This run uses the ASAP7 PDK with modified .lib files. The gates' delay, capacitance and power values were changed, so the results differ from those of the original ASAP7. The other PDK files (.lef, .gds, wire RC) are unchanged.

===== src/rtl/game_pkg.sv =====
`default_nettype none
// ============================================================================
//  Module      : game_pkg
//  Description : Shared defaults and helpers for the game timer / lives block.
//  Revision    : 1.0  initial release
// ============================================================================
package game_pkg;

    // Default timeout length in seconds.
    localparam int SECONDS_DEF    = 4;
    // Default value loaded into the lives counter.
    localparam int LIVES_INIT_DEF = 3;
    // Default width of the lives counter.
    localparam int LIVES_W_DEF    = 2;

    // Width needed for a counter that must be able to hold the value secs.
    function automatic int sec_width(input int secs);
        return (secs < 1) ? 1 : $clog2(secs + 1);
    endfunction

    // Seconds-counter width for the default timeout length.
    localparam int SEC_W = sec_width(SECONDS_DEF);

endpackage : game_pkg
`default_nettype wire


===== src/rtl/sec_prescaler.sv =====
`default_nettype none
// ============================================================================
//  Module      : sec_prescaler
//  Description : Divides clk by N; emits a one-cycle tick on the wrap cycle.
//                Optional build macro TIMER_PAUSE_EN adds a pause input that
//                freezes the count (clr still wins over pause).
//  Revision    : 1.0  initial release
// ============================================================================
module sec_prescaler #(
    parameter int N = 50_000_000
) (
    input  logic clk,
    input  logic rst_n,
    input  logic clr,
`ifdef TIMER_PAUSE_EN
    input  logic pause,
`endif
    output logic tick
);

    localparam int                 c_cnt_w = (N > 1) ? $clog2(N) : 1;
    localparam logic [c_cnt_w-1:0] c_last  = c_cnt_w'(N - 1);

    logic [c_cnt_w-1:0] cnt_q;
    logic [c_cnt_w-1:0] cnt_d;
    logic               w_run;

`ifdef TIMER_PAUSE_EN
    assign w_run = ~pause;
`else
    assign w_run = 1'b1;
`endif

    // Next count: clear has priority, otherwise advance and wrap at N-1.
    always_comb begin
        cnt_d = cnt_q;
        tick  = 1'b0;
        if (clr) begin
            cnt_d = '0;
        end else if (w_run) begin
            if (cnt_q == c_last) begin
                cnt_d = '0;
                tick  = 1'b1;
            end else begin
                cnt_d = cnt_q + c_cnt_w'(1);
            end
        end
    end

    // Count register.
    always_ff @(posedge clk or negedge rst_n) begin
        if (!rst_n) begin
            cnt_q <= '0;
        end else begin
            cnt_q <= cnt_d;
        end
    end

endmodule : sec_prescaler
`default_nettype wire


===== src/rtl/game_timer_lives.sv =====
`default_nettype none
// ============================================================================
//  Module      : game_timer_lives
//  Description : Timeout timer (foursec) and lives counter serving a game FSM.
//                Build macro TIMER_PAUSE_EN adds a pause input for the timer.
//  Revision    : 1.0  initial release
// ============================================================================
module game_timer_lives
    import game_pkg::*;
#(
    parameter int TICKS_PER_SEC = 50_000_000,
    parameter int SECONDS       = SECONDS_DEF,
    parameter int LIVES_INIT    = LIVES_INIT_DEF,
    parameter int LIVES_W       = LIVES_W_DEF
) (
    input  logic               clk,
    input  logic               rst_n,
    input  logic               resettimer,
    input  logic               loadlives,
    input  logic               decrementlives,
`ifdef TIMER_PAUSE_EN
    input  logic               pause,
`endif
    output logic               foursec,
    output logic               nolives,
    output logic [LIVES_W-1:0] lives
);

    localparam int                 c_sec_w      = sec_width(SECONDS);
    localparam logic [c_sec_w-1:0] c_sec_max    = c_sec_w'(SECONDS);
    localparam logic [LIVES_W-1:0] c_lives_init = LIVES_W'(LIVES_INIT);

    logic               w_tick;
    logic [c_sec_w-1:0] sec_q;
    logic [c_sec_w-1:0] sec_d;
    logic               foursec_q;
    logic               foursec_d;
    logic [LIVES_W-1:0] lives_q;
    logic [LIVES_W-1:0] lives_d;
    logic               dec_q;
    logic               w_dec_edge;

    // ------------------------------------------------------------------
    // Timer
    // ------------------------------------------------------------------
    sec_prescaler #(
        .N     (TICKS_PER_SEC)
    ) u_prescaler (
        .clk   (clk),
        .rst_n (rst_n),
        .clr   (resettimer),
`ifdef TIMER_PAUSE_EN
        .pause (pause),
`endif
        .tick  (w_tick)
    );

    // Seconds count saturates at SECONDS; resettimer beats a same-cycle tick.
    // foursec is registered from the next count so it tracks it exactly.
    always_comb begin
        sec_d = sec_q;
        if (resettimer) begin
            sec_d = '0;
        end else if (w_tick && (sec_q != c_sec_max)) begin
            sec_d = sec_q + c_sec_w'(1);
        end
        foursec_d = (sec_d == c_sec_max);
    end

    // Seconds counter and timeout flag registers.
    always_ff @(posedge clk or negedge rst_n) begin
        if (!rst_n) begin
            sec_q     <= '0;
            foursec_q <= 1'b0;
        end else begin
            sec_q     <= sec_d;
            foursec_q <= foursec_d;
        end
    end

    // ------------------------------------------------------------------
    // Lives
    // ------------------------------------------------------------------
    assign w_dec_edge = decrementlives & ~dec_q;

    // Load wins over a decrement edge; decrement saturates at zero.
    always_comb begin
        lives_d = lives_q;
        if (loadlives) begin
            lives_d = c_lives_init;
        end else if (w_dec_edge && (lives_q != '0)) begin
            lives_d = lives_q - LIVES_W'(1);
        end
    end

    // Lives register and decrement edge-detect history.
    always_ff @(posedge clk or negedge rst_n) begin
        if (!rst_n) begin
            lives_q <= '0;
            dec_q   <= 1'b0;
        end else begin
            lives_q <= lives_d;
            dec_q   <= decrementlives;
        end
    end

    assign foursec = foursec_q;
    assign lives   = lives_q;
    assign nolives = (lives_q == '0);

endmodule : game_timer_lives
`default_nettype wire


===== config.mk =====
export PLATFORM = asap7
export DESIGN_NAME = game_timer_lives
export DESIGN_NICKNAME = d
export VERILOG_FILES = /design/src/rtl/game_pkg.sv /design/src/rtl/sec_prescaler.sv /design/src/rtl/game_timer_lives.sv
export SDC_FILE = /design/constraint.sdc
export NUM_CORES = 1
export LEC_CHECK = 0
export ABC_CLOCK_PERIOD_IN_PS = 265
export BUFFER_PORTS_ARGS = -buffer_cell BUFx4_ASAP7_75t_R
export CORE_ASPECT_RATIO = 0.9
export CORE_MARGIN = 2
export CORE_UTILIZATION = 43
export CORNER = TC
export DETAILED_ROUTE_END_ITERATION = 12
export PLACE_DENSITY = 0.7
export SYNTH_ARGS = -nofsm -noshare
export SYNTH_HDL_FRONTEND = slang
export SYNTH_HIERARCHICAL = 1
export SYNTH_MINIMUM_KEEP_SIZE = 0
export SYNTH_SLANG_ARGS = --single-unit
export TC_NLDM_LIB_FILES = /design/modified/asap7sc7p5t_AO_RVT_TT_nldm_211120.lib /design/modified/asap7sc7p5t_INVBUF_RVT_TT_nldm_220122.lib /design/modified/asap7sc7p5t_OA_RVT_TT_nldm_211120.lib /design/modified/asap7sc7p5t_SIMPLE_RVT_TT_nldm_211120.lib /design/modified/asap7sc7p5t_SEQ_RVT_TT_nldm_220123.lib

===== constraint.sdc =====
# times in ps, capacitances in fF
create_clock -name clk -period 265 [get_ports clk]
set_input_delay 26.5 -clock clk [delete_from_list [all_inputs] [get_ports clk]]
set_output_delay 26.5 -clock clk [all_outputs]
set_load 2 [all_outputs]

===== asap7_excerpts/config.mk =====
# From asap7/config.mk (excerpt)
# The design's config.mk overrides what is set with ?=.
export DONT_USE_CELLS          = *x1p*_ASAP7* *xp*_ASAP7*
export DONT_USE_CELLS          += SDF* ICG*
export PLACE_DENSITY ?= 0.60
export MIN_ROUTING_LAYER       ?= M2
export MIN_CLK_ROUTING_LAYER   ?= M4
export MAX_ROUTING_LAYER       ?= M7

===== asap7_excerpts/tech.lef =====
# From asap7/lef/asap7_tech_1x_201209.lef (excerpt)
LAYER M1
  TYPE ROUTING ;
  DIRECTION VERTICAL ;
  PITCH 0.036 ;
  WIDTH 0.018 ;
END M1
LAYER M2
  TYPE ROUTING ;
  DIRECTION HORIZONTAL ;
  WIDTH 0.018 ;
  PITCH 0.045 0.036 ;
END M2
LAYER M3
  TYPE ROUTING ;
  DIRECTION VERTICAL ;
  PITCH 0.036 ;
  WIDTH 0.018 ;
END M3
LAYER M4
  TYPE ROUTING ;
  DIRECTION HORIZONTAL ;
  PITCH 0.048 ;
  WIDTH 0.024 ;
END M4
LAYER M5
  TYPE ROUTING ;
  DIRECTION VERTICAL ;
  PITCH 0.048 ;
  WIDTH 0.024 ;
END M5
LAYER M6
  TYPE ROUTING ;
  DIRECTION HORIZONTAL ;
  PITCH 0.064 ;
  WIDTH 0.032 ;
END M6
LAYER M7
  TYPE ROUTING ;
  DIRECTION VERTICAL ;
  PITCH 0.064 ;
  WIDTH 0.032 ;
  TYPE ROUTING ;
  DIRECTION VERTICAL ;
END M7
# From asap7/lef/asap7sc7p5t_28_R_1x_220121a.lef (excerpt)
SITE asap7sc7p5t
  CLASS CORE ;
  SIZE 0.054 BY 0.270 ;
END asap7sc7p5t

===== asap7_excerpts/setRC.tcl =====
# From asap7/setRC.tcl (excerpt)
# Resistance in kohm and capacitance in fF, per um of wire. Final timing uses extracted values instead.
set_layer_rc -layer M2 -resistance 4.62311E-02 -capacitance 1.84542E-01
set_layer_rc -layer M3 -resistance 3.63251E-02 -capacitance 1.53955E-01
set_layer_rc -layer M4 -resistance 2.03083E-02 -capacitance 1.89434E-01
set_layer_rc -layer M5 -resistance 1.93005E-02 -capacitance 1.71593E-01
set_layer_rc -layer M6 -resistance 1.18619E-02 -capacitance 1.76146E-01
set_layer_rc -layer M7 -resistance 1.25311E-02 -capacitance 1.47030E-01
set_wire_rc -signal -resistance 3.23151E-02 -capacitance 1.73323E-01
set_wire_rc -clock -resistance 5.13971E-02 -capacitance 1.44549E-01

===== asap7_excerpts/modified/cells.lib =====
/* modified .lib: these are not the original PDK's values */
/* Excerpt of the modified library that the flow read. Cells: for some kinds of gate, the type with
   the most total area after synthesis of the first run. Some cells of the worst setup path after
   synthesis of the first run are included. Delay tables are given for some arcs of that path, cut
   to the rows and columns near its slews and loads. The other tables are samples, cut to their
   first index points. Units and nominal conditions, the same in each file, are given once. Other
   cells, attributes and tables are omitted. */
/* /design/modified/asap7sc7p5t_AO_RVT_TT_nldm_211120.lib (modified) */
library (asap7sc7p5t_AO_RVT_TT_nldm_211120) {
  delay_model : table_lookup;
  capacitive_load_unit (1,ff);
  leakage_power_unit : "1pW";
  time_unit : "1ps";
  voltage_unit : "1V";
  nom_voltage : 0.7;
  lu_table_template (delay_template_7x7_x1) {
    variable_1 : input_net_transition;
    variable_2 : total_output_net_capacitance;
  }
  cell (AOI21x1_ASAP7_75t_R) {
    area : 0.11664;
    leakage_power () {
      value : 222.178;
    }
    pin (Y) {
      direction : output;
      function : "(!A1 * !B) + (!A2 * !B)";
      max_capacitance : 23.04;
      timing () {
        related_pin : "A1";
        timing_sense : negative_unate;
        timing_type : combinational;
        cell_rise (delay_template_7x7_x1) {
          index_1 ("5, 10, 20");
          index_2 ("0.36, 0.72, 1.44");
          values ( \
            "5.75679, 6.83339, 8.90204", \
            "6.63551, 7.70189, 9.78292", \
            "7.94661, 9.23034, 11.5429" \
          );
        }
      }
    }
    pin (A1) {
      direction : input;
      capacitance : 1.46853;
      rise_capacitance : 1.45046;
      fall_capacitance : 1.46853;
    }
    pin (A2) {
      direction : input;
      capacitance : 1.27154;
      rise_capacitance : 1.27154;
      fall_capacitance : 1.27045;
    }
    pin (B) {
      direction : input;
      capacitance : 1.49737;
      rise_capacitance : 1.49737;
      fall_capacitance : 1.49477;
    }
  }
}
/* /design/modified/asap7sc7p5t_INVBUF_RVT_TT_nldm_220122.lib (modified) */
library (asap7sc7p5t_INVBUF_RVT_TT_nldm_211120) {
  lu_table_template (delay_template_7x7_x1) {
    variable_1 : input_net_transition;
    variable_2 : total_output_net_capacitance;
  }
  cell (BUFx3_ASAP7_75t_R) {
    area : 0.08748;
    leakage_power () {
      value : 329.464;
    }
    pin (Y) {
      direction : output;
      function : "A";
      max_capacitance : 92.16;
      timing () {
        related_pin : "A";
        timing_sense : positive_unate;
        timing_type : combinational;
        cell_fall (delay_template_7x7_x1) {
          index_1 ("5, 10, 20");
          index_2 ("1.44, 2.88, 5.76");
          values ( \
            "13.9772, 15.848, 19.0053", \
            "15.3996, 17.2758, 20.4318", \
            "18.4989, 20.3586, 23.4972" \
          );
        }
      }
    }
    pin (A) {
      direction : input;
      capacitance : 0.698845;
      rise_capacitance : 0.698845;
      fall_capacitance : 0.698818;
    }
  }
  cell (INVx1_ASAP7_75t_R) {
    area : 0.04374;
    leakage_power () {
      value : 84.9236;
    }
    pin (Y) {
      direction : output;
      function : "!A";
      max_capacitance : 46.08;
    }
    pin (A) {
      direction : input;
      capacitance : 0.644725;
      rise_capacitance : 0.644725;
      fall_capacitance : 0.644433;
    }
  }
  cell (INVx2_ASAP7_75t_R) {
    area : 0.05832;
    pin (Y) {
      direction : output;
      function : "!A";
      max_capacitance : 92.16;
      timing () {
        related_pin : "A";
        timing_sense : negative_unate;
        timing_type : combinational;
        cell_fall (delay_template_7x7_x1) {
          index_1 ("5, 10, 20, 40");
          index_2 ("1.44, 2.88");
          values ( \
            "5.43816, 7.71553", \
            "6.94424, 9.3474", \
            "9.11534, 12.3285", \
            "11.9698, 16.411" \
          );
        }
      }
    }
    pin (A) {
      direction : input;
      capacitance : 1.24052;
      rise_capacitance : 1.24052;
      fall_capacitance : 1.23927;
    }
  }
}
/* /design/modified/asap7sc7p5t_OA_RVT_TT_nldm_211120.lib (modified) */
library (asap7sc7p5t_OA_RVT_TT_nldm_211120) {
  lu_table_template (delay_template_7x7_x1) {
    variable_1 : input_net_transition;
    variable_2 : total_output_net_capacitance;
  }
  power_lut_template (power_template_7x7_x1) {
    variable_1 : input_transition_time;
    variable_2 : total_output_net_capacitance;
  }
  cell (OAI21x1_ASAP7_75t_R) {
    area : 0.11664;
    leakage_power () {
      value : 350.213;
    }
    pin (Y) {
      direction : output;
      function : "(!A1 * !A2) + (!B)";
      max_capacitance : 46.08;
      timing () {
        related_pin : "A1";
        timing_sense : negative_unate;
        timing_type : combinational;
        cell_rise (delay_template_7x7_x1) {
          index_1 ("5, 10, 20");
          index_2 ("0.72, 1.44");
          values ( \
            "8.16196, 10.4133", \
            "9.36039, 11.6343", \
            "11.8462, 14.2382" \
          );
        }
      }
      internal_power () {
        related_pin : "B";
        when : "(!A1 * A2)";
        rise_power (power_template_7x7_x1) {
          index_1 ("5, 10, 20");
          index_2 ("0.72, 1.44, 2.88");
          values ( \
            "0.353617, 0.357415, 0.363517", \
            "0.343316, 0.350195, 0.352695", \
            "0.33884, 0.340851, 0.348781" \
          );
        }
      }
    }
    pin (A1) {
      direction : input;
      capacitance : 1.25701;
      rise_capacitance : 1.25701;
      fall_capacitance : 1.23967;
    }
    pin (A2) {
      direction : input;
      capacitance : 1.07632;
      rise_capacitance : 1.07632;
      fall_capacitance : 1.07624;
    }
    pin (B) {
      direction : input;
      capacitance : 1.41328;
      rise_capacitance : 1.41086;
      fall_capacitance : 1.41328;
    }
  }
}
/* /design/modified/asap7sc7p5t_SIMPLE_RVT_TT_nldm_211120.lib (modified) */
library (asap7sc7p5t_SIMPLE_RVT_TT_nldm_211120) {
  lu_table_template (delay_template_7x7_x1) {
    variable_1 : input_net_transition;
    variable_2 : total_output_net_capacitance;
  }
  power_lut_template (power_template_7x7_x1) {
    variable_1 : input_transition_time;
    variable_2 : total_output_net_capacitance;
  }
  cell (AND3x2_ASAP7_75t_R) {
    area : 0.10206;
    leakage_power () {
      value : 199.891;
    }
    pin (Y) {
      direction : output;
      function : "(A * B * C)";
      max_capacitance : 92.16;
      timing () {
        related_pin : "A";
        timing_sense : positive_unate;
        timing_type : combinational;
        cell_rise (delay_template_7x7_x1) {
          index_1 ("5, 10, 20");
          index_2 ("1.44, 2.88");
          values ( \
            "24.4755, 28.3307", \
            "25.6826, 29.632", \
            "28.2745, 32.1054" \
          );
        }
      }
    }
    pin (A) {
      direction : input;
      capacitance : 0.797118;
      rise_capacitance : 0.795374;
      fall_capacitance : 0.797118;
    }
    pin (B) {
      direction : input;
      capacitance : 0.743587;
      rise_capacitance : 0.743587;
      fall_capacitance : 0.728148;
    }
    pin (C) {
      direction : input;
      capacitance : 0.788554;
      rise_capacitance : 0.788554;
      fall_capacitance : 0.772019;
    }
  }
  cell (NAND2x1_ASAP7_75t_R) {
    area : 0.08748;
    leakage_power () {
      value : 228.089;
    }
    pin (Y) {
      direction : output;
      function : "(!A) + (!B)";
      max_capacitance : 46.08;
      internal_power () {
        related_pin : "B";
        rise_power (power_template_7x7_x1) {
          index_1 ("5, 10");
          index_2 ("0.72, 1.44");
          values ( \
            "0.230735, 0.239914", \
            "0.221658, 0.228849" \
          );
        }
      }
    }
    pin (A) {
      direction : input;
      capacitance : 1.27734;
      rise_capacitance : 1.27734;
      fall_capacitance : 1.23062;
    }
    pin (B) {
      direction : input;
      capacitance : 1.27753;
      rise_capacitance : 1.27561;
      fall_capacitance : 1.27753;
    }
  }
  cell (NAND2x2_ASAP7_75t_R) {
    area : 0.1458;
    pin (Y) {
      direction : output;
      function : "(!A) + (!B)";
      max_capacitance : 92.16;
      timing () {
        related_pin : "A";
        timing_sense : negative_unate;
        timing_type : combinational;
        cell_rise (delay_template_7x7_x1) {
          index_1 ("20, 40");
          index_2 ("1.44, 2.88");
          values ( \
            "10.3264, 12.3354", \
            "13.9857, 16.687" \
          );
        }
      }
    }
    pin (A) {
      direction : input;
      capacitance : 2.47944;
      rise_capacitance : 2.47944;
      fall_capacitance : 2.38333;
    }
    pin (B) {
      direction : input;
      capacitance : 2.63098;
      rise_capacitance : 2.6292;
      fall_capacitance : 2.63098;
    }
  }
  cell (NOR2x1_ASAP7_75t_R) {
    area : 0.08748;
    leakage_power () {
      value : 135.404;
    }
    pin (Y) {
      direction : output;
      function : "(!A * !B)";
      max_capacitance : 46.08;
      timing () {
        related_pin : "B";
        timing_sense : negative_unate;
        timing_type : combinational;
        cell_rise (delay_template_7x7_x1) {
          index_1 ("5, 10, 20");
          index_2 ("2.88, 5.76");
          values ( \
            "8.93988, 14.864", \
            "9.73737, 15.6921", \
            "11.4602, 17.4353" \
          );
        }
      }
    }
    pin (A) {
      direction : input;
      capacitance : 0.951292;
      rise_capacitance : 0.915556;
      fall_capacitance : 0.951292;
    }
    pin (B) {
      direction : input;
      capacitance : 0.966321;
      rise_capacitance : 0.966321;
      fall_capacitance : 0.963974;
    }
  }
  cell (OR3x1_ASAP7_75t_R) {
    area : 0.08748;
    leakage_power () {
      value : 114.592;
    }
    pin (Y) {
      direction : output;
      function : "(A) + (B) + (C)";
      max_capacitance : 46.08;
    }
    pin (A) {
      direction : input;
      capacitance : 0.544188;
      rise_capacitance : 0.544188;
      fall_capacitance : 0.542259;
    }
    pin (B) {
      direction : input;
      capacitance : 0.508817;
      rise_capacitance : 0.498404;
      fall_capacitance : 0.508817;
    }
    pin (C) {
      direction : input;
      capacitance : 0.50908;
      rise_capacitance : 0.497695;
      fall_capacitance : 0.50908;
    }
  }
  cell (OR4x1_ASAP7_75t_R) {
    area : 0.10206;
    pin (Y) {
      direction : output;
      function : "(A) + (B) + (C) + (D)";
      max_capacitance : 46.08;
      timing () {
        related_pin : "A";
        timing_sense : positive_unate;
        timing_type : combinational;
        cell_fall (delay_template_7x7_x1) {
          index_1 ("5, 10, 20");
          index_2 ("1.44, 2.88, 5.76");
          values ( \
            "26.8814, 31.8153, 40.1001", \
            "27.4606, 32.4185, 40.694", \
            "29.215, 34.1533, 42.4378" \
          );
        }
      }
    }
    pin (A) {
      direction : input;
      capacitance : 0.548481;
      rise_capacitance : 0.548481;
      fall_capacitance : 0.545098;
    }
    pin (B) {
      direction : input;
      capacitance : 0.507707;
      rise_capacitance : 0.497788;
      fall_capacitance : 0.507707;
    }
    pin (C) {
      direction : input;
      capacitance : 0.503955;
      rise_capacitance : 0.494067;
      fall_capacitance : 0.503955;
    }
    pin (D) {
      direction : input;
      capacitance : 0.521853;
      rise_capacitance : 0.510409;
      fall_capacitance : 0.521853;
    }
  }
  cell (OR5x2_ASAP7_75t_R) {
    area : 0.13122;
    pin (Y) {
      direction : output;
      function : "(A) + (B) + (C) + (D) + (E)";
      max_capacitance : 92.16;
      timing () {
        related_pin : "C";
        timing_sense : positive_unate;
        timing_type : combinational;
        cell_fall (delay_template_7x7_x1) {
          index_1 ("5, 10");
          index_2 ("2.88, 5.76");
          values ( \
            "43.8389, 49.9449", \
            "44.7043, 50.7925" \
          );
        }
      }
    }
    pin (A) {
      direction : input;
      capacitance : 0.475737;
      rise_capacitance : 0.475737;
      fall_capacitance : 0.473764;
    }
    pin (B) {
      direction : input;
      capacitance : 0.43192;
      rise_capacitance : 0.42126;
      fall_capacitance : 0.43192;
    }
    pin (C) {
      direction : input;
      capacitance : 0.430223;
      rise_capacitance : 0.419376;
      fall_capacitance : 0.430223;
    }
    pin (D) {
      direction : input;
      capacitance : 0.43162;
      rise_capacitance : 0.420034;
      fall_capacitance : 0.43162;
    }
    pin (E) {
      direction : input;
      capacitance : 0.465698;
      rise_capacitance : 0.453287;
      fall_capacitance : 0.465698;
    }
  }
  cell (TIEHIx1_ASAP7_75t_R) {
    area : 0.04374;
    leakage_power () {
      value : 1.65721;
    }
    pin (H) {
      direction : output;
      function : "1";
    }
  }
  cell (XOR2x2_ASAP7_75t_R) {
    area : 0.16038;
    leakage_power () {
      value : 342.192;
    }
    pin (Y) {
      direction : output;
      function : "(A * !B) + (!A * B)";
      max_capacitance : 92.16;
      timing () {
        related_pin : "A";
        timing_sense : positive_unate;
        timing_type : combinational;
        when : "!B";
        cell_rise (delay_template_7x7_x1) {
          index_1 ("5, 10, 20");
          index_2 ("1.44, 2.88, 5.76");
          values ( \
            "16.3501, 19.123, 23.8753", \
            "17.2063, 19.9773, 24.7296", \
            "18.7939, 21.552, 26.2877" \
          );
        }
      }
    }
    pin (A) {
      direction : input;
      capacitance : 0.966879;
      rise_capacitance : 0.881104;
      fall_capacitance : 0.966879;
    }
    pin (B) {
      direction : input;
      capacitance : 1.02063;
      rise_capacitance : 1.02063;
      fall_capacitance : 1.01255;
    }
  }
}
/* /design/modified/asap7sc7p5t_SEQ_RVT_TT_nldm_220123.lib (modified) */
library (asap7sc7p5t_SEQ_RVT_TT_nldm_220123) {
  lu_table_template (delay_template_7x7) {
    variable_1 : input_net_transition;
    variable_2 : total_output_net_capacitance;
  }
  power_lut_template (passive_power_template_7x1) {
    variable_1 : input_transition_time;
  }
  cell (DFFASRHQNx1_ASAP7_75t_R) {
    area : 0.37908;
    leakage_power () {
      value : 588.652;
    }
    pin (QN) {
      direction : output;
      function : "IQN";
      max_capacitance : 46.08;
      timing () {
        related_pin : "CLK";
        timing_sense : non_unate;
        timing_type : rising_edge;
        cell_fall (delay_template_7x7) {
          index_1 ("5, 10");
          index_2 ("2.88, 5.76");
          values ( \
            "49.7399, 59.6775", \
            "51.0196, 60.9571" \
          );
        }
      }
    }
    pin (CLK) {
      direction : input;
      capacitance : 0.444383;
      rise_capacitance : 0.444383;
      fall_capacitance : 0.442652;
      internal_power () {
        when : "(!D * !RESETN * !SETN * !QN)";
        rise_power (passive_power_template_7x1) {
          index_1 ("5, 10");
          values ( \
            "0.261674, 0.258826" \
          );
        }
      }
    }
    pin (D) {
      direction : input;
      capacitance : 0.539212;
      rise_capacitance : 0.539212;
      fall_capacitance : 0.536405;
    }
    pin (RESETN) {
      direction : input;
      capacitance : 0.710198;
      rise_capacitance : 0.710198;
      fall_capacitance : 0.707831;
    }
    pin (SETN) {
      direction : input;
      capacitance : 1.03627;
      rise_capacitance : 1.03415;
      fall_capacitance : 1.03627;
    }
    ff (IQN,IQNN) {
      clear : "!SETN";
      clocked_on : "CLK";
      next_state : "!D";
      preset : "!RESETN";
    }
  }
}

Results with the modified .lib:
Word-level counts from Yosys, hierarchy flattened. Index checks and enable logic that the tools add are counted.

Eq/ne operators: 3. Bitwise operators: 2. Mux-type cells: 8. Add/subtract/negate cells: 3. Reductions and logical operators: 5.

Operators with widths (count): $mux W26 (2); $add A26 B1 Y26 const B (1); $eq A26 B26 Y1 const B (1); $mux W3 (2); $mux W2 (2); $reduce_bool A2 Y1 (2); $add A3 B1 Y3 const B (1); $eq A3 B3 Y1 const B (1); $ne A3 B3 Y1 const B (1); $logic_and A1 B1 Y1 (2); $logic_not A2 Y1 (1); $mux W1 (2); $sub A2 B1 Y2 const B (1); $and A1 B1 Y1 (1); $not A1 Y1 (1).

Input port bits: 5. Bits in registers: 33. Logic and storage cells: 26. Output and inout bits: 4.

Longest topological paths before layout. Gate-level depths: netlist of the first run.

Word-level depth: 7. Mapped depth: 8. Mapped depth without buffers: 7.

Hierarchy. The synthesis of the first run kept the hierarchy.

Modules (own cells, without submodules): sec_prescaler (area an instance 19.144 sq um, cells each 122, seq. area each 9.856 sq um, instances 1); game_timer_lives (area an instance 4.943 sq um, cells each 33, seq. area each 2.654 sq um, instances 1).

Worst setup path before layout of the first run. Ideal clock, no wire load.

Path kind: reg2reg. From: register u_prescaler.cnt_q[0]. To: register foursec_q, in the netlist foursec. Required time: 251.1 ps. Buffers on the path: 1. Setup time: 13.9 ps. Cell stages (with the launch flop): 9. Data arrival time: 249.8 ps. Slack: 1.4 ps. Clock period less this slack: 263.6 ps. Path through: DFFASRHQNx1 > OR5x1 > OR3x1 > BUFx3 > OR4x1 > NOR2x1 > INVx2 > OR5x2 > NAND2x2.

Word-level cells in the longest chain between the ends: 7.

RTL lines: from (decl) (line sec_prescaler.sv:24) `logic [c_cnt_w-1:0] cnt_q;`; from (signal assigned) (line sec_prescaler.sv:55) `cnt_q <= cnt_d;`; $eq A26 B26 Y1 (line sec_prescaler.sv:41) `if (cnt_q == c_last) begin`; $mux W1 (line sec_prescaler.sv:41); $mux W1 (line sec_prescaler.sv:38) `if (clr) begin`; net w_tick (line game_timer_lives.sv:33) `logic w_tick;`; $logic_and A1 B1 Y1 (line game_timer_lives.sv:64) `end else if (w_tick && (sec_q != c_sec_max)) begin`; $mux W3 (line game_timer_lives.sv:64); $mux W3 (line game_timer_lives.sv:62) `if (resettimer) begin`; $eq A3 B3 Y1 (line game_timer_lives.sv:67) `foursec_d = (sec_d == c_sec_max);`; net foursec_d (line game_timer_lives.sv:37) `logic foursec_d;`; to (signal assigned) (line game_timer_lives.sv:77) `foursec_q <= foursec_d;`; to (decl) (line game_timer_lives.sv:36) `logic foursec_q;`.

The timed path passes the listed nets, and every way through them passes these cells. A chain may end at the register's enable or synchronous reset.

Final worst setup path of the first run.
From: register u_prescaler.cnt_q[21]. To: register foursec_q, in the netlist foursec.

The elaborated chain is that of the path after synthesis.

Use of the excerpt's cells after synthesis of the first run.
Cells by type: DFFASRHQNx1 (count 33, area of all instances 12.510 sq um); NAND2x1 (count 15, area of all instances 1.312 sq um); OAI21x1 (count 10, area of all instances 1.166 sq um); AND3x2 (count 11, area of all instances 1.123 sq um); OR3x1 (count 12, area of all instances 1.050 sq um); OR4x1 (count 10, area of all instances 1.021 sq um); XOR2x2 (count 3, area of all instances 0.481 sq um); INVx1 (count 10, area of all instances 0.437 sq um); NOR2x1 (count 3, area of all instances 0.262 sq um); AOI21x1 (count 2, area of all instances 0.233 sq um); BUFx3 (count 2, area of all instances 0.175 sq um); NAND2x2 (count 1, area of all instances 0.146 sq um); OR5x2 (count 1, area of all instances 0.131 sq um); TIEHIx1 (count 2, area of all instances 0.087 sq um); INVx2 (count 1, area of all instances 0.058 sq um); other types (12) (count 39, area of all instances 3.893 sq um); all cells (count 155, area of all instances 24.086 sq um).

Slew, load and delay along the worst setup path after synthesis of the first run. Ideal clock, no wire load.

Path kind: reg2reg. Clock arrival at the launching flip-flop: 0.0 ps.

Arc by arc: DFFASRHQNx1 (pins CLK->QN, transitions rise->fall, input slew 0.0 ps, fanout 5, output load 3.77 fF, cell delay 51.5 ps, arrival at the output 51.5 ps); OR5x1 (pins E->Y, transitions fall->fall, input slew 32.4 ps, fanout 5, output load 3.85 fF, cell delay 49.7 ps, arrival at the output 101.2 ps); OR3x1 (pins C->Y, transitions fall->fall, input slew 28.3 ps, fanout 1, output load 0.70 fF, cell delay 24.4 ps, arrival at the output 125.7 ps); BUFx3 (pins A->Y, transitions fall->fall, input slew 9.1 ps, fanout 9, output load 5.56 fF, cell delay 20.0 ps, arrival at the output 145.6 ps); OR4x1 (pins A->Y, transitions fall->fall, input slew 14.3 ps, fanout 2, output load 1.67 fF, cell delay 29.0 ps, arrival at the output 174.6 ps); NOR2x1 (pins B->Y, transitions fall->rise, input slew 15.6 ps, fanout 4, output load 3.36 fF, cell delay 11.7 ps, arrival at the output 186.3 ps); INVx2 (pins A->Y, transitions rise->fall, input slew 17.9 ps, fanout 2, output load 1.06 fF, cell delay 7.9 ps, arrival at the output 194.2 ps); OR5x2 (pins C->Y, transitions fall->fall, input slew 7.8 ps, fanout 2, output load 3.80 fF, cell delay 46.3 ps, arrival at the output 240.4 ps); NAND2x2 (pins A->Y, transitions fall->rise, input slew 21.7 ps, fanout 1, output load 0.54 fF, cell delay 9.3 ps, arrival at the output 249.8 ps).

Data arrival time: 249.8 ps. Required time: 251.1 ps. Slack: 1.4 ps.

Results with the modified .lib:
==> results.toml, run 1 <==
[finish]
syn2layout_area_growth_pct = 19.5
n_antenna_cell = 0
multi_input_area_sq_um = 10.5
drive_gt1_frac = 0.309
nets = 212
final_cell_mix = "DFFASRHQNx1, TIEHIx1, NAND2x1"
register_area_sq_um = 12.5
final_cells = 257
fillCellCount = 269
fin_area_sq_um = 28.8

[detailed_routing]
drt-m2-wl_microns = 155
routed_wl_microns = 398
vias = 1593
m3WireLength_microns = 206
maxUsedRoutingLayer = "M5"
vias_per_cell = 6.20
drt-initial-drc-count = 40
wl_per_cell_microns = 1.55
drtAntennaViolNets = 0
wl_m4_microns = 26
first_pass_iters = 2
drc = 0

[setup_path]
cp-startpoint = "u_prescaler/cnt_q[21]"
crit-reg2reg-launch = "u_prescaler/cnt_q[21]"
worst_r2r_endpoint = "foursec"
crit_path_end = "foursec"
critPathLaunchType = "flip-flop"
cp-end-kind = "flip-flop"
crit_required_ps = 294
rr_worst_depth = 7
cp.arrival_ps = 285
critPathKind = "reg2reg"
cp_max_fo = 4
r2r_slack_ps = 9

[clock_tree]
numCtsBuffers = 5
cts_sinks = 33
clock_latency_ps = 41
cts_root_buf = "BUFx2"
cts_buffer_depth = 2
cts_tree = "built"
post-cts-setup-buffers = 0
htreeDepth = 2
clkSlewWorstSetupHoldPaths_ps = 24

[synth]
ys_warn_count = 33
async_flop_share = 1.00
syn_inst = 155
synth.avg_cell_area_sq_um = 0.155
yosysUniqueCellTypes = 27
synth-seq-area-share = 0.519
ys_seq_elements = 33
ys.flop_type = "DFFASRHQNx1"
syn_area_sq_um = 24.1

[power_and_ir_drop]
p_int_mw = 0.137
power.switching_mw = 0.0592
comb_power_share = 0.109
p_leak_nw = 35.9
vdd_drop_max_uv = 2190
p_clk_frac = 0.448
power.density_mw_per_mm2 = 6810
switching_share = 0.302
pwr-share-seq = 0.443

[sta]
slew-limit-headroom = 0.769
skew_ps = 3.13
worst_pin_slew_ps = 74.1
final.min_clock_period_ps = 256
maxSlewViolCount = 0
rsz0062_at_grt = "false"
finalHoldViolations = 0
fin_crit_sh = 0.968
setup_viol = 0
fin_setup_tns_ps = 0
max_freq_mhz = 3900
fin_ws_ps = 8.54

[placed_design]
place_area_sq_um = 27.9
gp_congestion = 0.533
dp.cells = 247
port_buffers = 8
dp_worst_setup_slack_ps = 15.1
hpwlAfterDp_microns = 301

[global_routing]
overflow = 0
grt_max_degree = 34
first_global_vias = 1455
grt_usage = 0.0387
grt_pass1_wl_microns = 660

[die]
core.rowCount = 25
fp.dieW_microns = 11.9
die_area_sq_um = 132
fp.dieH_microns = 11.1
start_util = 0.456
placeableCoreArea_sq_um = 52.9
io-pin-count = 9

[min_path]
hold_path_class = "in2reg"

[run_status]
status = "completed"

[job]
max-cap-violations = 0
-- flip-flops by register name, indices dropped and copies added (netlist names) --
signal,count
dec_q,1
lives,2
sec_q,3
u_prescaler/cnt_q,26
foursec,1
-- worst min-delay path by stage --
stage	startpoint	to	slack (ps)	cells past startpoint
2_1_floorplan	rst_n	dec_q	11	0
3_3_place_gp	decrementlives	dec_q	41	1
3_5_place_dp	decrementlives	dec_q	41	1
4_1_cts	loadlives	lives[1]	2	2
5_1_grt	loadlives	lives[1]	0.8	2
6_report	loadlives	lives[1]	4	2
-- cell usage after synthesis (4+ instances only) --
cell	n	area share
OR3x1	12	0.044
AND2x2	7	0.025
DFFASRHQNx1	33	0.52
OR2x2	8	0.029
OR5x1	4	0.019
NAND2x1	15	0.054
OR4x1	10	0.042
OAI21x1	10	0.048
INVx1	10	0.018
AND3x2	11	0.047
AND3x1	8	0.029
-- kinds of logic (layout without fill, tap and decap cells) --
| logic type | after synthesis | after routing | share of synthesized area |
|---|---|---|---|
| compound gates | 18 | 18 | 0.0847 |
| simple gates | 82 | 82 | 0.326 |
| other cells | 2 | 33 | 0.00363 |
| buf+inv | 16 | 37 | 0.0400 |
| flops | 33 | 33 | 0.519 |
| xor+xnor | 4 | 4 | 0.0266 |
-- critical path: stages, from the launching register on --
cell         delay (ps)
DFFASRHQNx1          54
OR4x1                39
OR5x1                37
OR4x1                33
NOR2x1               13
INVx2                10
OR5x2                47
NAND2x2              10
-- metrics by stage --
step / utilization / hold WS [ps] / total power, mW
floorplan: - / 10.8 / 0.101
global placement: 0.529 / 40.9 / 0.109
detailed placement: 0.529 / 41.2 / 0.110
CTS: 0.545 / 2.08 / 0.197
global route: 0.545 / 0.756 / 0.202
finish: 0.545 / 3.79 / 0.196
-- area by class of cell --
type                    count  area share
inverters                  11      0.0172
flip-flops and latches     33       0.435
tie cells                  33      0.0502
well taps                  50      0.0507
repair buffers             19      0.0603
multi-input cells         104       0.366
clock buffers               7      0.0213
-- power groups by stage --
stage          Sequential (mW)  Combinational (mW)  Clock, mW
2_1_floorplan           0.0899              0.0115          0
3_3_place_gp            0.0894              0.0200          0
3_5_place_dp            0.0895              0.0203          0
4_1_cts                 0.0868              0.0213     0.0890
5_1_grt                 0.0868              0.0226     0.0930
6_report                0.0868              0.0213     0.0878
-- routing by layer --
layer,up-vias,global-route usage
M1,605,-
M2,902,0.0851
M3,73,0.0758
M4,13,0.0142
M5,0,0.0134
M6,0,0
M7,-,0
-- repair_timing --
action / in CTS / in global routing
endpoints found under the setup margin: 0 / 0
hold buffers: 3 / 0
resized for setup: 0 / 0
endpoints found under the hold margin: 35 / 0
No activity file was read; power rests on OpenSTA's default activity.
==> inputs of run 2 (changes only) <==
CORE_UTILIZATION = 54   (was 43)
PLACE_DENSITY = 0.82   (was 0.7)
Results with the modified .lib:
==> run 2 against run 1 <==
- via count rose by 0.82%
- sequential cell count did not move
- power rose by 2.7%
- die area fell by 14%
- highest routed layer unchanged
==> results.toml, run 2 (synthesized netlist as in run 1, its figures left out) <==
[run_status]
status = "completed"

[finish]
largest_reg_flops = 26
drive_gt1_frac = 0.313
n_antenna_cell = 0
syn2layout_area_growth_pct = 19.0
fillCellCount = 196
register_area_sq_um = 12.5
top_register = "u_prescaler/cnt_q"
nets = 212
final_cell_mix = "DFFASRHQNx1, TIEHIx1, NAND2x1"
multi_input_area_sq_um = 10.5
final_cells = 252

[setup_path]
critPathLaunchType = "flip-flop"
cp_max_fo = 4
cp.arrival_ps = 282
cp-end-kind = "flip-flop"
r2r_slack_ps = 14
crit_required_ps = 296
critPathKind = "reg2reg"

[clock_tree]
htreeDepth = 2
cts_root_buf = "BUFx2"
cts_sinks = 33
cts_buffer_depth = 2
clock_latency_ps = 43
cts_tree = "built"
numCtsBuffers = 5
clkSlewWorstSetupHoldPaths_ps = 26

[detailed_routing]
drc = 0
routed_wl_microns = 408
vias = 1606
drtAntennaViolNets = 0
first_pass_iters = 2
drt-initial-drc-count = 57
vias_per_cell = 6.37
wl_per_cell_microns = 1.62

[power_and_ir_drop]
power.switching_mw = 0.0632
p_leak_nw = 35.8
power.density_mw_per_mm2 = 7020
p_int_mw = 0.138
vdd_drop_max_uv = 2090
pwr-share-seq = 0.431
p_total_mw = 0.201
switching_share = 0.314
p_clk_frac = 0.462
comb_power_share = 0.107

[placed_design]
gp_congestion = 0.549
hpwlAfterDp_microns = 301
dp_worst_setup_slack_ps = 18.7
port_buffers = 8
dp.cells = 240

[global_routing]
grt_usage = 0.0461
grt_max_degree = 34
use_m4 = 0.0154
grt_util_m2 = 0.0986
use_m3 = 0.0925
first_global_vias = 1525
top_usage_layer = "M2"
grt_pass1_wl_microns = 695
overflow = 0

[sta]
worst_pin_slew_ps = 67.7
finalHoldViolations = 0
skew_ps = 4.06
final.min_clock_period_ps = 251
setup_viol = 0
fin_setup_tns_ps = 0
maxSlewViolCount = 0
slew-limit-headroom = 0.788
rsz0062_at_grt = "false"
max_freq_mhz = 3980
fin_crit_sh = 0.949
fin_ws_ps = 13.6

[die]
core.rowCount = 22
fp.dieW_microns = 11.0
placeableCoreArea_sq_um = 41.4
die_area_sq_um = 114
io-pin-count = 9
fp.dieH_microns = 10.3
start_util = 0.582

[job]
max-cap-violations = 0

[min_path]
hold_path_class = "in2async"
run 2: cell count changes in the layout (fill, tap and decap cells not counted), sizes merged:
cell	change
INV	+1
run 2: cell type report:
| class | count | share of cell area |
|---|---|---|
| clock buffers | 7 | 0.0214 |
| clock inverters | 1 | 0.00254 |
| inverters | 11 | 0.0173 |
| multi-input cells | 104 | 0.367 |
| flip-flops and latches | 33 | 0.436 |
| well taps | 44 | 0.0448 |
| tie cells | 33 | 0.0504 |
| repair buffers | 19 | 0.0600 |
run 2: metrics by stage:
step                      hold WS, ps  utilization  area, sq um
after floorplan                  10.8            -         25.4
after global placement           41.1        0.669         27.7
after detailed placement         41.2        0.669         27.7
after CTS                       0.145        0.691         28.6
after global routing             2.96        0.693         28.7
final                            4.99        0.693         28.7
run 2: timing repair:
action | in CTS | in global routing
hold buffers | 3 | 1
endpoints found under the hold margin | 35 | 1
gates resized for setup | 0 | 0
setup buffers | 0 | 0
run 2: per-layer routing:
| metal | vias to the layer above | wire [microns] |
|---|---|---|
| M3 | 88 | 206 |
| M1 | 606 | - |
| M5 | 0 | 10 |
| M2 | 902 | 152 |
| M4 | 10 | 38 |
| M7 | - | 0 |
| M6 | 0 | 0 |
run 2: worst max-delay path, stage by stage (launching register included):
cell and delay [ps]:
DFFASRHQNx1 52, OR4x1 39, OR5x1 36, OR4x1 32, NOR2x1 13, INVx2 9, OR5x2 47, NAND2x2 10
run 2: final timing paths:
path                                       startpoint                     to  cells past startpoint
worst min register to register   u_prescaler/cnt_q[4]   u_prescaler/cnt_q[4]                      2
worst min-delay path                            rst_n  u_prescaler/cnt_q[11]                      2
min in group clk                       decrementlives                  dec_q                      2
max in group asynchronous                       rst_n  u_prescaler/cnt_q[22]                      2
worst max-delay path            u_prescaler/cnt_q[21]                foursec                      7
worst max register to register  u_prescaler/cnt_q[21]                foursec                      7
run 2: power groups by stage:
stage	Sequential, mW	Clock [mW]	Combinational (mW)
2_1_floorplan	0.0899	0	0.0115
3_3_place_gp	0.0893	0	0.0200
3_5_place_dp	0.0895	0	0.0203
4_1_cts	0.0867	0.0938	0.0212
5_1_grt	0.0868	0.0990	0.0228
6_report	0.0868	0.0929	0.0216
==> inputs of run 3 (changes only) <==
CORE_UTILIZATION = 55   (was 54)
CTS_BUF_LIST = BUFx8_ASAP7_75t_R   (was unset)
GPL_TIMING_DRIVEN = 1   (was unset)
PLACE_DENSITY = 0.84   (was 0.82)
SETUP_SLACK_MARGIN = 50.0   (was unset)
Results with the modified .lib:
==> run 3 against run 2 <==
- clock power increased by 46%
- sequential cell count unchanged
- hold slack got worse by 4.0 ps
- maximum frequency increased by 6.0%
- non-clock buffer count increased by 20
- global-route usage increased by 0.25 points
- combinational power about the same
- first-iteration DRC count decreased by 14%
- routed wire length increased by 10%
- critical path depth unchanged
- critical endpoint unchanged
==> results.toml, run 3 (synthesized netlist as in run 1, its figures left out) <==
[sta]
finalHoldViolations = 0
slew-limit-headroom = 0.786
fin_hold_ws_ps = 0.972
setup_viol = 0
skew_ps = 1.99
fin_setup_tns_ps = 0
maxSlewViolCount = 0
rsz0062_at_grt = "true"
fin_crit_sh = 0.895
worst_pin_slew_ps = 68.5
final.min_clock_period_ps = 237
max_freq_mhz = 4210

[die]
die_area_sq_um = 113
fp.dieW_microns = 11.0
placeableCoreArea_sq_um = 41.1
fp.dieH_microns = 10.3
start_util = 0.587
core.rowCount = 22
io-pin-count = 9

[power_and_ir_drop]
power.density_mw_per_mm2 = 7870
comb_power_share = 0.089
power.switching_mw = 0.0694
p_clk_frac = 0.555
switching_share = 0.283
pwr-share-seq = 0.356
vdd_drop_max_uv = 3790
p_leak_nw = 45.8
p_int_mw = 0.176

[job]
max-cap-violations = 0

[global_routing]
first_global_vias = 1608
grt_pass1_wl_microns = 736
overflow = 0
grt_usage = 0.0486
grt_max_degree = 34

[run_status]
status = "completed"

[detailed_routing]
drc = 0
wl_per_cell_microns = 1.65
routed_wl_microns = 450
first_pass_iters = 3
drtAntennaViolNets = 0
m3WireLength_microns = 233
vias_per_cell = 6.50
wl_m4_microns = 49
drt-m2-wl_microns = 160
drt-initial-drc-count = 49
vias = 1767

[setup_path]
cp-end-kind = "flip-flop"
cp.arrival_ps = 263
critPathKind = "reg2reg"
cp_max_fo = 5
crit_required_ps = 291
critPathLaunchType = "flip-flop"

[placed_design]
port_buffers = 8
gp_congestion = 0.571
hpwlAfterDp_microns = 296
dp.cells = 239
place_area_sq_um = 27.6

[clock_tree]
clock_latency_ps = 40
numCtsBuffers = 5
cts_root_buf = "BUFx8"
htreeDepth = 2
cts_tree = "built"
cts_sinks = 33
cts_buffer_depth = 2
clkSlewWorstSetupHoldPaths_ps = 13

[finish]
fin_area_sq_um = 31.2
n_antenna_cell = 0
drive_gt1_frac = 0.377
nets = 232
syn2layout_area_growth_pct = 29.5
fin_util = 0.760
final_cells = 272
largest_reg_flops = 26
final_cell_mix = "DFFASRHQNx1, TIEHIx1, BUFx3"
top_register = "u_prescaler/cnt_q"

[min_path]
hold_path_class = "in2async"
## run 3: cell types whose count changed in the layout (fill, tap and decap cells not counted), sizes merged
cell | previous run | this run
BUF | 26 | 44
INV | 12 | 14
## run 3: cell type report
class	count	area, sq um
sequential	33	12.5
multi-input combinational	104	10.6
fill	186	9.86
timing repair buffer	39	3.75
tie	33	1.44
tap	44	1.28
clock buffer	5	0.875
inverter	11	0.496
clock inverter	3	0.204
## run 3: power groups by stage
| stage | Sequential [mW] | Combinational (mW) | Clock [mW] |
|---|---|---|---|
| floorplan | 0.0899 | 0.0115 | 0 |
| global placement | 0.0894 | 0.0200 | 0 |
| detailed placement | 0.0894 | 0.0202 | 0 |
| CTS | 0.0875 | 0.0212 | 0.136 |
| global route | 0.0875 | 0.0230 | 0.143 |
| finish | 0.0875 | 0.0218 | 0.136 |
## run 3: stage by stage
| step | power (mW) | setup WS, ps |
|---|---|---|
| after CTS | 0.245 | 26.2 |
| final | 0.245 | 27.7 |
| after global placement | 0.109 | 22.8 |
| after detailed placement | 0.110 | 16.9 |
| after floorplan | 0.101 | 6.37 |
| after global routing | 0.253 | 24.8 |
## run 3: worst max-delay path, stage by stage (launching register included)
cell and delay, ps:
DFFASRHQNx1 45, OR5x1 49, OR3x1 28, OR4x1 29
NOR2x1 10, INVx2 7, OR5x2 45, NAND2x2 10
## run 3: what timing repair did
item	CTS	global route
setup buffers	19	5
hold endpoints to repair	1	0
endpoints found under the setup margin	20	22
hold buffers	1	0
gates resized for setup	2	4
pin swaps	10	9
## run 3: layer usage
metal  part of all wire  GRT usage
M2                 0.36      0.106
M3                 0.52     0.0988
M4                 0.11     0.0179
M5                0.016     0.0125
M6                    0          0
M7                    0          0
## run 3: final timing paths
path / cells after the start / endpoint / slack (ps) / start
min in group clk: 2 / sec_q[1] / 7 / resettimer
worst max-delay path: 7 / foursec / 28 / u_prescaler/cnt_q[2]
max in group asynchronous: 1 / u_prescaler/cnt_q[23] / 245 / rst_n
worst max register to register: 7 / foursec / 28 / u_prescaler/cnt_q[2]
worst min-delay path: 1 / lives[0] / 1 / rst_n
worst min register to register: 2 / sec_q[1] / 55 / sec_q[1]
